File: config.mk
export PLATFORM = ihp-sg13g2
export DESIGN_NAME = wb_obi_bridge
export DESIGN_NICKNAME = d
export VERILOG_FILES = /design/src/rtl/wb_obi_bridge_pkg.sv /design/src/rtl/bridge_timeout_cnt.sv /design/src/rtl/wb_obi_bridge.sv
export SDC_FILE = /design/constraint.sdc
export NUM_CORES = 1
export LEC_CHECK = 0
export BUFFER_PORTS_ARGS = -buffer_cell sg13g2_buf_4
export CORE_MARGIN = 20
export CORE_UTILIZATION = 49
export DETAILED_ROUTE_END_ITERATION = 16
export PLACE_DENSITY_LB_ADDON = 0.3
export SLEW_MARGIN = 20
export SYNTH_ARGS = -nofsm -noshare
export SYNTH_HDL_FRONTEND = slang
export SYNTH_SLANG_ARGS = --single-unit
export TNS_END_PERCENT = 10
File: constraint.sdc
create_clock -name clk_i -period 2.9 [get_ports clk_i]
set_input_delay 0.145 -clock clk_i [delete_from_list [all_inputs] [get_ports clk_i]]
set_output_delay 0.145 -clock clk_i [all_outputs]
set_load 0.03 [all_outputs]
File: src/rtl/wb_obi_bridge_pkg.sv
// Shared types and helpers for the Wishbone-to-OBI bridge.
`timescale 1ns/1ps
package wb_obi_bridge_pkg;

  localparam int DEF_ADDR_W = 32;
  localparam int DEF_DATA_W = 32;

  // Bridge sequencing: accept WB transfer, hold OBI request, wait for response,
  // pulse ack, or absorb a late response after a timeout.
  typedef enum logic [2:0] {
    IDLE,
    REQ,
    RESP,
    ACK,
    DRAIN
  } state_t;

  // Counter width able to hold 0..timeout_cycles, never narrower than one bit.
  function automatic int timeout_cnt_w(input int timeout_cycles);
    int w;
    w = $clog2(timeout_cycles + 1);
    return (w < 1) ? 1 : w;
  endfunction

endpackage

File: src/rtl/bridge_timeout_cnt.sv
// Response timeout counter: counts enabled cycles and flags the terminal count.
`timescale 1ns/1ps
module bridge_timeout_cnt
  import wb_obi_bridge_pkg::*;
#(
  parameter int TIMEOUT_CYCLES = 256
) (
  input  logic clk_i,
  input  logic rst_i,
  input  logic clear,
  input  logic enable,
  output logic done
);

  localparam int CNT_W = timeout_cnt_w(TIMEOUT_CYCLES);
  localparam logic [CNT_W-1:0] TERM = CNT_W'(TIMEOUT_CYCLES - 1);

  logic [CNT_W-1:0] count;

  // Cycle counter: clear wins over enable; holds when idle.
  always_ff @(posedge clk_i or posedge rst_i) begin
    if (rst_i) begin
      count <= '0;
    end else if (clear) begin
      count <= '0;
    end else if (enable) begin
      count <= count + CNT_W'(1);
    end
  end

  // Terminal count only matters while the bridge is actually waiting.
  assign done = enable && (count == TERM);

endmodule

File: src/rtl/wb_obi_bridge.sv
// Wishbone classic slave to OBI master bridge: one WB transfer -> one OBI transaction,
// with a response timeout so a silent OBI slave cannot hang the Wishbone bus.
`timescale 1ns/1ps
module wb_obi_bridge
  import wb_obi_bridge_pkg::*;
#(
  parameter int                ADDR_W          = DEF_ADDR_W,
  parameter int                DATA_W          = DEF_DATA_W,
  parameter logic [ADDR_W-1:0] OBI_ADDR_OFFSET = '0,
  parameter int                TIMEOUT_CYCLES  = 256
) (
  input  logic                clk_i,
  input  logic                rst_i,
  input  logic                wb_cyc_i,
  input  logic                wb_stb_i,
  input  logic [ADDR_W-1:0]   wb_addr_i,
  input  logic [DATA_W-1:0]   wb_wdata_i,
  input  logic                wb_wr_en_i,
  input  logic [DATA_W/8-1:0] wb_byte_en_i,
  output logic [DATA_W-1:0]   wb_rdata_o,
  output logic                wb_ack_o,
  output logic                wb_err_o,
  output logic                obi_req_o,
  input  logic                obi_gnt_i,
  output logic [ADDR_W-1:0]   obi_addr_o,
  output logic                obi_wr_en_o,
  output logic [DATA_W/8-1:0] obi_byte_en_o,
  output logic [DATA_W-1:0]   obi_wdata_o,
  input  logic                obi_rvalid_i,
  input  logic [DATA_W-1:0]   obi_rdata_i
);

  state_t state;
  logic   abort_q;
  logic   abort_now;
  logic   tmo_hit;

  // A master that drops cyc in the response cycle itself is treated as gone too.
  assign abort_now = abort_q || !wb_cyc_i;

  generate
    if (TIMEOUT_CYCLES != 0) begin : g_timeout
      logic cnt_clear;
      logic cnt_enable;

      // Restart on grant; count only cycles spent waiting without a response.
      assign cnt_clear  = (state == REQ) && obi_gnt_i;
      assign cnt_enable = (state == RESP) && !obi_rvalid_i;

      bridge_timeout_cnt #(
        .TIMEOUT_CYCLES(TIMEOUT_CYCLES)
      ) u_timeout_cnt (
        .clk_i  (clk_i),
        .rst_i  (rst_i),
        .clear  (cnt_clear),
        .enable (cnt_enable),
        .done   (tmo_hit)
      );
    end else begin : g_no_timeout
      assign tmo_hit = 1'b0;
    end
  endgenerate

  // Bridge FSM with all bus outputs registered in the same block.
  // NOTE: sequential state uses non-blocking assignments so every branch sees pre-edge values.
  always_ff @(posedge clk_i or posedge rst_i) begin
    if (rst_i) begin
      state         <= IDLE;
      abort_q       <= 1'b0;
      wb_rdata_o    <= '0;
      wb_ack_o      <= 1'b0;
      wb_err_o      <= 1'b0;
      obi_req_o     <= 1'b0;
      obi_addr_o    <= '0;
      obi_wr_en_o   <= 1'b0;
      obi_byte_en_o <= '0;
      obi_wdata_o   <= '0;
    end else begin
      case (state)
        IDLE: begin
          if (wb_cyc_i && wb_stb_i) begin
            obi_addr_o    <= wb_addr_i + OBI_ADDR_OFFSET;
            obi_wdata_o   <= wb_wdata_i;
            obi_wr_en_o   <= wb_wr_en_i;
            obi_byte_en_o <= wb_byte_en_i;
            obi_req_o     <= 1'b1;
            state         <= REQ;
          end
        end

        REQ: begin
          // The request is never withdrawn; a vanished master only marks the abort.
          if (!wb_cyc_i) begin
            abort_q <= 1'b1;
          end
          if (obi_gnt_i) begin
            obi_req_o <= 1'b0;
            state     <= RESP;
          end
        end

        RESP: begin
          if (obi_rvalid_i) begin
            wb_rdata_o <= obi_rdata_i;
            if (abort_now) begin
              abort_q <= 1'b0;
              state   <= IDLE;
            end else begin
              wb_ack_o <= 1'b1;
              state    <= ACK;
            end
          end else begin
            if (!wb_cyc_i) begin
              abort_q <= 1'b1;
            end
            if (tmo_hit) begin
              wb_err_o <= !abort_now;
              state    <= DRAIN;
            end
          end
        end

        ACK: begin
          wb_ack_o <= 1'b0;
          state    <= IDLE;
        end

        DRAIN: begin
          // The late response is swallowed; no new WB request is taken meanwhile.
          wb_err_o <= 1'b0;
          if (obi_rvalid_i) begin
            abort_q <= 1'b0;
            state   <= IDLE;
          end
        end

        default: begin
          state <= IDLE;
        end
      endcase
    end
  end

endmodule

==> results of run 1 <==
registers in the layout (all words and copies together), names as in the netlist, 3 cells and up:
name,cells
obi_byte_en_o,4
obi_addr_o,32
state,3
obi_wdata_o,32
g_timeout.u_timeout_cnt.count,9
wb_rdata_o,32
final cells by class:
| cell class | instances | area [um2] |
|---|---|---|
| clock buffers | 49 | 856 |
| flip-flops and latches | 117 | 5730 |
| repair buffers | 349 | 4990 |
| multi-input cells | 172 | 2570 |
| inverters | 9 | 49.0 |
| fillers | 466 | 2650 |
| clock inverters | 11 | 59.9 |
worst register-to-register path: stages (launching register included):
cell,delay [ns]
dfrbpq_1,0.21
buf_1,0.14
nor4_1,0.30
buf_1,0.23
buf_1,0.23
buf_1,0.27
mux2_1,0.23
cell usage after synthesis, drive strengths merged:
library cell	count
nand3b	1
o21ai	2
nand4	3
or2	4
buf	15
xnor2	6
nor3	4
xor2	2
nor4	6
a221oi	2
mux2	102
a21oi	2
nand2b	3
nand3	3
dfrbpq	117
a21o	2
nor2	17
nor2b	4
and3	2
inv	9
nand2	4
a22oi	2
and2	1
through the flow:
| stage | std cells | util (%) |
|---|---|---|
| 3_3_place_gp | 545 | 69.1 |
| 6_report | 707 | 84.3 |
| 5_1_grt | 707 | 84.3 |
| 4_1_cts | 707 | 84.3 |
| 2_1_floorplan | 313 | - |
| 3_5_place_dp | 545 | 69.1 |
worst max path at each step:
stage              from         endpoint  cells after the start
2_1_floorplan     rst_i          abort_q                      1
3_3_place_gp   state[2]  obi_wdata_o[26]                      6
3_5_place_dp   state[2]  obi_wdata_o[21]                      6
4_1_cts        state[2]  obi_wdata_o[12]                      6
5_1_grt        state[2]  obi_wdata_o[15]                      6
6_report       state[2]   obi_addr_o[25]                      6
repair_timing:
| action | CTS | global route |
|---|---|---|
| hold buffers | 102 | 0 |
| hold endpoints to repair | 102 | 0 |
| resized for setup | 0 | 0 |
routing by layer:
metal	global-route usage [%]	part of all wire, %	wire length, um
Metal5	0	0	0
Metal4	0.563	2.9	728
Metal3	15.7	39	10000
Metal2	32.3	58	14800
power groups by stage:
stage               Sequential [mW]  Clock [mW]  Combinational, mW
global placement               3.48           0               2.30
detailed placement             3.50           0               2.34
finish                         3.52        1.35               2.49
CTS                            3.48        1.33               2.44
floorplan                      4.08           0              0.585
global route                   3.57        1.43               2.60
kinds of logic (layout without fill, tap and decap cells):
| family | after synthesis | in the layout | share of synthesized area (%) |
|---|---|---|---|
| mux | 102 | 102 | 21.7 |
| simple gates | 52 | 52 | 5.73 |
| buf+inv | 24 | 418 | 2.60 |
| compound gates | 10 | 10 | 1.32 |
| flops | 117 | 117 | 67.3 |
| xor+xnor | 8 | 8 | 1.36 |
==> out/results.ini, run 1 <==
[grt]
grt-ovfl-total = 0
track_usage_pct = 11.6
grt_pass1_vias = 4396
grt_max_degree = 17
grt_pass1_wl_mm = 36.4
antenna_found_initial = 0

[timing]
maxSlewHeadroom_pct = 86.8
fin_crit_ns = 1.74
skew_ns = 0.00787
fmax_mhz = 575
maxSlewViolCount = 0
hold_violations = 0
tightest_slew_ns = 0.331
drv_fanout = 1
setup-tns-final_ns = 0
rsz0062_at_grt = false
fin_hold_ws_ns = 0.0198
fin_crit_sh_pct = 60.0
setup_viol = 0
fin_ws_ns = 1.16

[synth]
yosys_warnings = 1
synth_fp_nets = 420
synth_top_area_share_pct = 67.3
ys_seq_area_share_pct = 67.3
synthTopCellsByArea = dfrbpq_1 (67%), mux2_1 (22%), nor2_1 (1.4%), xnor2_1 (1.0%), buf_2 (0.85%)
yosysUniqueCellTypes = 29
synth_cells = 313
yosys.area.top_type = dfrbpq_1
syn_area_um2 = 8520
yosys_register_bits = 117
avgSynthCellArea_um2 = 27.2

[outcome]
violations = fanout limit
status = complete, but fails checks

[route]
viasPerCell = 5.63
drc = 0
dr.pass1.iters = 4
totalWireLength_mm = 25.5
via_count = 3982
wl_per_cell_um = 36.1
drt_iter0_markers = 194
ant_nets = 0

[floorplanning]
pin_count = 211
core-area_um2 = 16900
die-area_um2 = 29500
die_y_um = 172
die_w_um = 172
nWellTaps = 0
start_util_pct = 50.4
rows = 34

[placed_design]
dp_hpwl_mm = 16.4
numPortBuffers = 210
finalWeightedCongestion = 0.553
dpl_cell_area_um2 = 11700
pre_cts_ws_ns = 1.16

[layout]
final_nets = 805
drive_gt1_share_pct = 37.5
final_area_um2 = 14300
final_common_cell = buf_4
area_growth_pct = 67.3
final_cell_mix = buf_4 (244), dfrbpq_1 (117), mux2_1 (102), dlygate4sd3_1 (102), buf_1 (35)
antenna_cells = 0

[critical_path]
path_class = reg -> reg
crit_path_max_fanout = 8
crit_path_frequent_cell = buf_1
cp-end-kind = flop
startpoint_type = flop
r2r-start = state[2]
rr_endpoint = obi_addr_o[25]
r2r_cells = 6
cp.required_ns = 3.20
cp_top_family = buffers and inverters
cp.arrival_ns = 2.04
reg2reg_slack_ns = 1.16
path_buf_inv = 4
slowest_delay_ns = 0.30
worstPathCellList = buf_1 -> nor4_1 -> buf_1 -> buf_1 -> buf_1 -> mux2_1
slowest_stage = nor4_1

[power_and_ir_drop]
switching_share_pct = 28.5
p_per_area_nw_per_um2 = 516
switching_power_mw = 2.10
p_int_mw = 5.26
p_seq_share_pct = 47.8
peakVddDrop_v = 0.00730
p_total_mw = 7.36
p_leak_nw = 343
p_comb_share_pct = 33.8
clock_power_share_pct = 18.3

[clock_tree]
worstSkewPairLatency_ns = 0.42
cts.htree.levels = 5
cts_tree = done
cts_buffer_depth = 3
cts_sinks = 117
postCtsSetupBuffers = 0
cts_buffers = 49
clk_pin_slew_ns = 0.04
clock-root-buffer = buf_4

[worst_hold_path]
whs_endpoint = abort_q
holdCritStartpoint = obi_rvalid_i
hold_class = in -> reg
worstHoldPathCells = 4

[job]
cap_violations = 0

Power figures use the tool's default switching activity.
==> run 2, diff against run 1 <==
Settings changed: CORE_UTILIZATION 49 to 44.
Clock period 2.9 ns to 1.6 ns, I/O delays scaled along.
==> run 2 against run 1 <==
Against the previous run: the run still ends with fanout limit unresolved; worst hold slack improved by 0.0033 ns; design area increased by 5.5%; sequential cell count unchanged; register-to-register slack got worse by 1.0 ns; critical endpoint is now obi_addr_o[5]; largest power group unchanged; highest routed layer unchanged.
==> out/results.ini, run 2 (synthesis results as in run 1) <==
[floorplanning]
core-area_um2 = 18900  ; +12%
die-area_um2 = 32100  ; +8.7%
nWellTaps = 0  ; unchanged
pin_count = 211  ; unchanged
start_util_pct = 45.1  ; -5.3 points
die_w_um = 179  ; +4.2%
die_y_um = 179  ; +4.2%
rows = 36  ; +5.9%

[clock_tree]
cts_sinks = 117  ; unchanged
cts_buffer_depth = 3  ; unchanged
cts_tree = done
worstSkewPairLatency_ns = 0.36  ; -0.06 ns
cts_buffers = 49  ; unchanged
postCtsSetupBuffers = 0  ; unchanged
cts_resized = 0  ; unchanged
postCtsHoldBufs = 104  ; +2.0%
clock-root-buffer = buf_8
clk_pin_slew_ns = 0.02  ; -0.02 ns
cts.htree.levels = 5  ; unchanged

[job]
cap_violations = 0  ; unchanged

[critical_path]
slowest_stage = dlygate4sd3_1
crit_path_max_fanout = 8  ; unchanged
cp-end-kind = flop
startpoint_type = primary input
crit_path_frequent_cell = buf_8
path_buf_inv = 5  ; +1
r2r-start = state[0]
crit_path_start = wb_cyc_i
path_class = in -> reg
cp.required_ns = 1.83  ; -1.37 ns
worstPathCellList = dlygate4sd3_1 -> buf_4 -> nand2_1 -> nor4_1 -> buf_8 -> buf_8 -> buf_1 -> mux2_1
cp.arrival_ns = 1.72  ; -0.32 ns
slowest_delay_ns = 0.36  ; +0.06 ns
cp_top_family = buffers and inverters

[timing]
maxSlewViolCount = 0  ; unchanged
fmax_mhz = 675
skew_ns = 0.00589  ; -0.00198 ns
setup_viol = 0  ; unchanged
drv_fanout = 1  ; unchanged
rsz0062_at_grt = false
fin_ws_ns = 0.119  ; -1.04 ns
setup-tns-final_ns = 0  ; unchanged
hold_violations = 0  ; unchanged
fin_crit_sh_pct = 92.6
tightest_slew_ns = 0.369  ; +0.0379 ns
fin_crit_ns = 1.48
maxSlewHeadroom_pct = 85.3  ; -1.5 points

[layout]
area_growth_pct = 76.6
final_common_cell = buf_4
drive_gt1_share_pct = 37.8  ; +0.31 points
antenna_cells = 0  ; unchanged
final_nets = 815  ; +1.2%
final_cell_mix = buf_4 (210), dfrbpq_1 (117), dlygate4sd3_1 (104)
reg_top3 = obi_addr_o x32, obi_wdata_o x32, wb_rdata_o x32
nFillCells = 580  ; +24%

[power_and_ir_drop]
peakVddDrop_v = 0.0150  ; +110%
p_per_area_nw_per_um2 = 1010  ; +95%
p_leak_nw = 442  ; +29%

[placed_design]
dp_hpwl_mm = 16.1  ; -1.7%
pre_cts_ws_ns = 0.173  ; -0.988 ns
numPortBuffers = 210  ; unchanged
finalWeightedCongestion = 0.550  ; -0.54%

[grt]
grt-ovfl-total = 0  ; unchanged
antenna_found_initial = 0  ; unchanged
grt_max_degree = 17  ; unchanged
grt_pass1_vias = 4379  ; -0.39%
grt_pass1_wl_mm = 37.7  ; +3.6%
track_usage_pct = 10.9  ; -0.73 points

[route]
totalWireLength_mm = 25.8  ; +1.1%
ant_nets = 0  ; unchanged
via_count = 4038  ; +1.4%
drt_iter0_markers = 186  ; -4.1%
viasPerCell = 5.63  ; about the same
dr.pass1.iters = 4  ; unchanged
drc = 0  ; unchanged
wl_per_cell_um = 35.9  ; -0.33%

[worst_hold_path]
holdCritStartpoint = obi_rvalid_i
hold_class = in -> reg

[outcome]
violations = fanout limit
status = complete, but fails checks

## run 2: cell types whose count changed in the layout (fill, tap and decap cells not counted), sizes merged
cell | previous run | this run
buf | 296 | 304
dlygate4sd3 | 102 | 104
## run 2: area by class of cell
class                           count  area, um2  share of cell area (%)
Clock inverter                     11       59.9                   0.398
Sequential cell                   117       5730                    38.1
Inverter                            9       50.8                   0.338
Clock buffer                       49       1500                    10.0
Multi-Input combinational cell    172       2570                    17.1
Timing Repair Buffer              359       5130                    34.1
## run 2: worst paths after layout
check                                                   end  slack, ns  depth (start not counted)
setup reg to reg                              obi_addr_o[5]       0.14                          5
max in group asynchronous                    obi_addr_o[28]       0.70                          5
hold reg to reg            g_timeout.u_timeout_cnt.count[3]       0.30                          1
hold / removal             g_timeout.u_timeout_cnt.count[3]       0.02                          4
min in group asynchronous                    obi_wdata_o[3]       0.34                          3
setup / recovery                              obi_addr_o[5]       0.12                          8
## run 2: worst register-to-register path, stage by stage, from the launching register on
cell and delay (ns):
dfrbpq_1 0.23, nor4_1 0.36, buf_8 0.18, buf_8 0.09
buf_1 0.24, mux2_1 0.24
## run 2: power breakdown
part / internal, mW / switching [mW] / total (mW)
sequential: 5.80 / 0.586 / 6.38
clock: 2.98 / 1.22 / 4.20
combinational: 2.29 / 2.28 / 4.57
total: 11.1 / 4.08 / 15.1
## run 2: per-layer routing
layer   vias to the layer above  part of all wire [%]  global-route usage, %  wire length [um]
Metal4                        0                   1.5                  0.171               383
Metal5                        -                     0                      0                 0
Metal1                     2003                     -                      -                 -
Metal3                       62                    41                   15.4             10500
Metal2                     1973                    58                   29.7             14800
## run 2: through the flow
step	power, mW	instance area, um2	hold slack, ns	util [%]	instances
after floorplan	8.45	8520	0.209	-	313
after global placement	10.5	11800	0.274	62.4	553
after detailed placement	10.6	11800	0.275	62.4	553
after CTS	15.0	15000	0.00826	79.7	717
after global routing	15.6	15000	0.0491	79.7	717
final	15.1	15000	0.0231	79.7	717
==> run 3, diff against run 2 <==
==> constraint.sdc (replaced) <==
create_clock -name clk_i -period 1.6 [get_ports clk_i]
set_input_delay 0.32 -clock clk_i [delete_from_list [all_inputs] [get_ports clk_i]]
set_output_delay 0.32 -clock clk_i [all_outputs]
set_load 0.03 [all_outputs]
==> run 3 against run 2 <==
Against the previous run: the run still ends with fanout limit unresolved; final cell count decreased by 15%; worst hold slack improved by 0.13 ns; wire length decreased by 20%; combinational power decreased by 7.4%; sequential power decreased by 1%; sequential share of layout area increased by 4.9 points; die area unchanged; clock-buffer cell count unchanged; register-to-register slack improved by 0.18 ns; critical endpoint is now obi_addr_o[13]; largest cell class unchanged.
==> out/results.ini, run 3 (synthesis results as in run 1) <==
[outcome]
status = complete, but fails checks
violations = fanout limit

[critical_path]
cp.required_ns = 1.84  ; about the same
cp-end-kind = flop
startpoint_type = flop
crit_path_max_fanout = 8  ; unchanged
path_class = reg -> reg
cp.arrival_ns = 1.52  ; -0.20 ns

[worst_hold_path]
hold_class = in -> reg

[timing]
maxSlewHeadroom_pct = 86.3  ; +1.0 points
hold_violations = 0  ; unchanged
rsz0062_at_grt = false
maxSlewViolCount = 0  ; unchanged
setup-tns-final_ns = 0  ; unchanged
fin_hold_ws_ns = 0.151  ; +0.128 ns
fin_crit_sh_pct = 80.2  ; -12 points
setup_viol = 0  ; unchanged
drv_fanout = 1  ; unchanged
fin_crit_ns = 1.28  ; -0.198 ns
fmax_mhz = 779  ; +15%
tightest_slew_ns = 0.344  ; -0.0253 ns
skew_ns = 0.00543  ; -0.000459 ns

[job]
cap_violations = 0  ; unchanged

[floorplanning]
die_w_um = 179  ; unchanged
nWellTaps = 0  ; unchanged
die_y_um = 179  ; unchanged
pin_count = 211  ; unchanged
die-area_um2 = 32100  ; unchanged
core-area_um2 = 18900  ; unchanged
rows = 36  ; unchanged
start_util_pct = 45.1  ; unchanged

[route]
routedLengthmetal2_mm = 11.0  ; -26%
dr_wl_metal3_mm = 9.25  ; -12%
wl_metal4_um = 210  ; -45%
viasPerCell = 5.50  ; -2.3%
totalWireLength_mm = 20.5  ; -20%
wl_per_cell_um = 33.5  ; -6.9%
top_layer = Metal4
ant_nets = 0  ; unchanged
drt_iter0_markers = 101  ; -46%
via_count = 3368  ; -17%
drc = 0  ; unchanged
dr.pass1.iters = 4  ; unchanged

[clock_tree]
postCtsHoldBufs = 0  ; -100%
postCtsSetupBuffers = 0  ; unchanged
cts_buffers = 49  ; unchanged
cts.htree.levels = 5  ; unchanged
cts_sinks = 117  ; unchanged
cts_buffer_depth = 3  ; unchanged
clk_pin_slew_ns = 0.02  ; about the same
clock-root-buffer = buf_8
cts_tree = done
cts_resized = 0  ; unchanged
worstSkewPairLatency_ns = 0.36  ; about the same

[layout]
drive_gt1_share_pct = 44.9  ; +7.1 points
final_common_cell = buf_4
antenna_cells = 0  ; unchanged
final_cell_mix = buf_4 (210), dfrbpq_1 (117), mux2_1 (102)
reg_top3 = obi_addr_o x32, obi_wdata_o x32, wb_rdata_o x32
final_nets = 710  ; -13%
finalNonFillerCells = 612  ; -15%
area_growth_pct = 56.3

[placed_design]
dp_hpwl_mm = 16.4  ; +1.9%
placedCellCount = 552  ; -0.18%
finalWeightedCongestion = 0.552  ; +0.29%
numPortBuffers = 210  ; unchanged

[power_and_ir_drop]
clock_power_share_pct = 28.1  ; +0.4 points
p_int_mw = 10.9  ; -1.5%
p_seq_share_pct = 43.0  ; +0.9 points
p_leak_nw = 500  ; +13%
switching_power_mw = 3.76  ; -7.8%
peakVddDrop_v = 0.0106  ; -29%
switching_share_pct = 25.7  ; -1.3 points
p_per_area_nw_per_um2 = 1100  ; +9.4%
p_comb_share_pct = 28.8  ; -1.4 points

[grt]
grt_pass1_wl_mm = 29.8  ; -21%
grt-ovfl-total = 0  ; unchanged
antenna_found_initial = 0  ; unchanged
track_usage_pct = 8.70  ; -2.2 points
grt_max_degree = 17  ; unchanged
grt_pass1_vias = 3832  ; -12%

==> run 3: cell types whose count changed in the layout (fill, tap and decap cells not counted), sizes merged <==
cell	change
buf	-1
dlygate4sd3	-104
==> run 3: power groups by stage <==
stage                     clock network [mW]  registers [mW]  logic (mW)
after CTS                               4.16            6.33        4.29
after detailed placement                   0            6.34        4.26
after global placement                     0            6.30        4.21
after global routing                    4.33            6.42        4.45
after floorplan                            0            7.39        1.06
final                                   4.13            6.31        4.23
==> run 3: stage by stage <==
| stage | worst slack (ns) | total power [mW] | utilization (%) | area, um2 |
|---|---|---|---|---|
| 2_1_floorplan | 0.0464 | 8.45 | - | 8520 |
| 3_3_place_gp | 0.171 | 10.5 | 62.3 | 11800 |
| 3_5_place_dp | 0.118 | 10.6 | 62.3 | 11800 |
| 4_1_cts | 0.309 | 14.8 | 70.5 | 13300 |
| 5_1_grt | 0.222 | 15.2 | 70.5 | 13300 |
| 6_report | 0.317 | 14.7 | 70.5 | 13300 |
==> run 3: metal layers <==
metal | global-route usage [%] | vias to the layer above
Metal4 | 0 | 0
Metal5 | 0 | -
Metal3 | 13.9 | 25
Metal1 | - | 1793
Metal2 | 21.8 | 1550
==> run 3: final timing paths <==
path	endpoint	depth (start not counted)	from	slack [ns]
worst min-delay path	obi_wdata_o[2]	2	wb_wdata_i[2]	0.15
min in group asynchronous	wb_rdata_o[11]	2	rst_i	0.22
worst max-delay path	obi_addr_o[13]	5	state[0]	0.32
worst min register to register	wb_ack_o	2	wb_ack_o	0.31
worst max register to register	obi_addr_o[13]	5	state[0]	0.32
max in group asynchronous	wb_rdata_o[31]	4	rst_i	0.82
==> run 3: layout make-up <==
class,instances,area (um2)
Fill cell,753,5560
Multi-Input combinational cell,172,2570
Clock inverter,11,59.9
Clock buffer,49,1500
Inverter,9,50.8
Timing Repair Buffer,254,3400
Sequential cell,117,5730
==> run 3: critical path: stages (launching register included) <==
cell and delay [ns]:
dfrbpq_1 0.24, nor4_1 0.18, buf_2 0.17, buf_1 0.17
buf_2 0.20, mux2_1 0.20
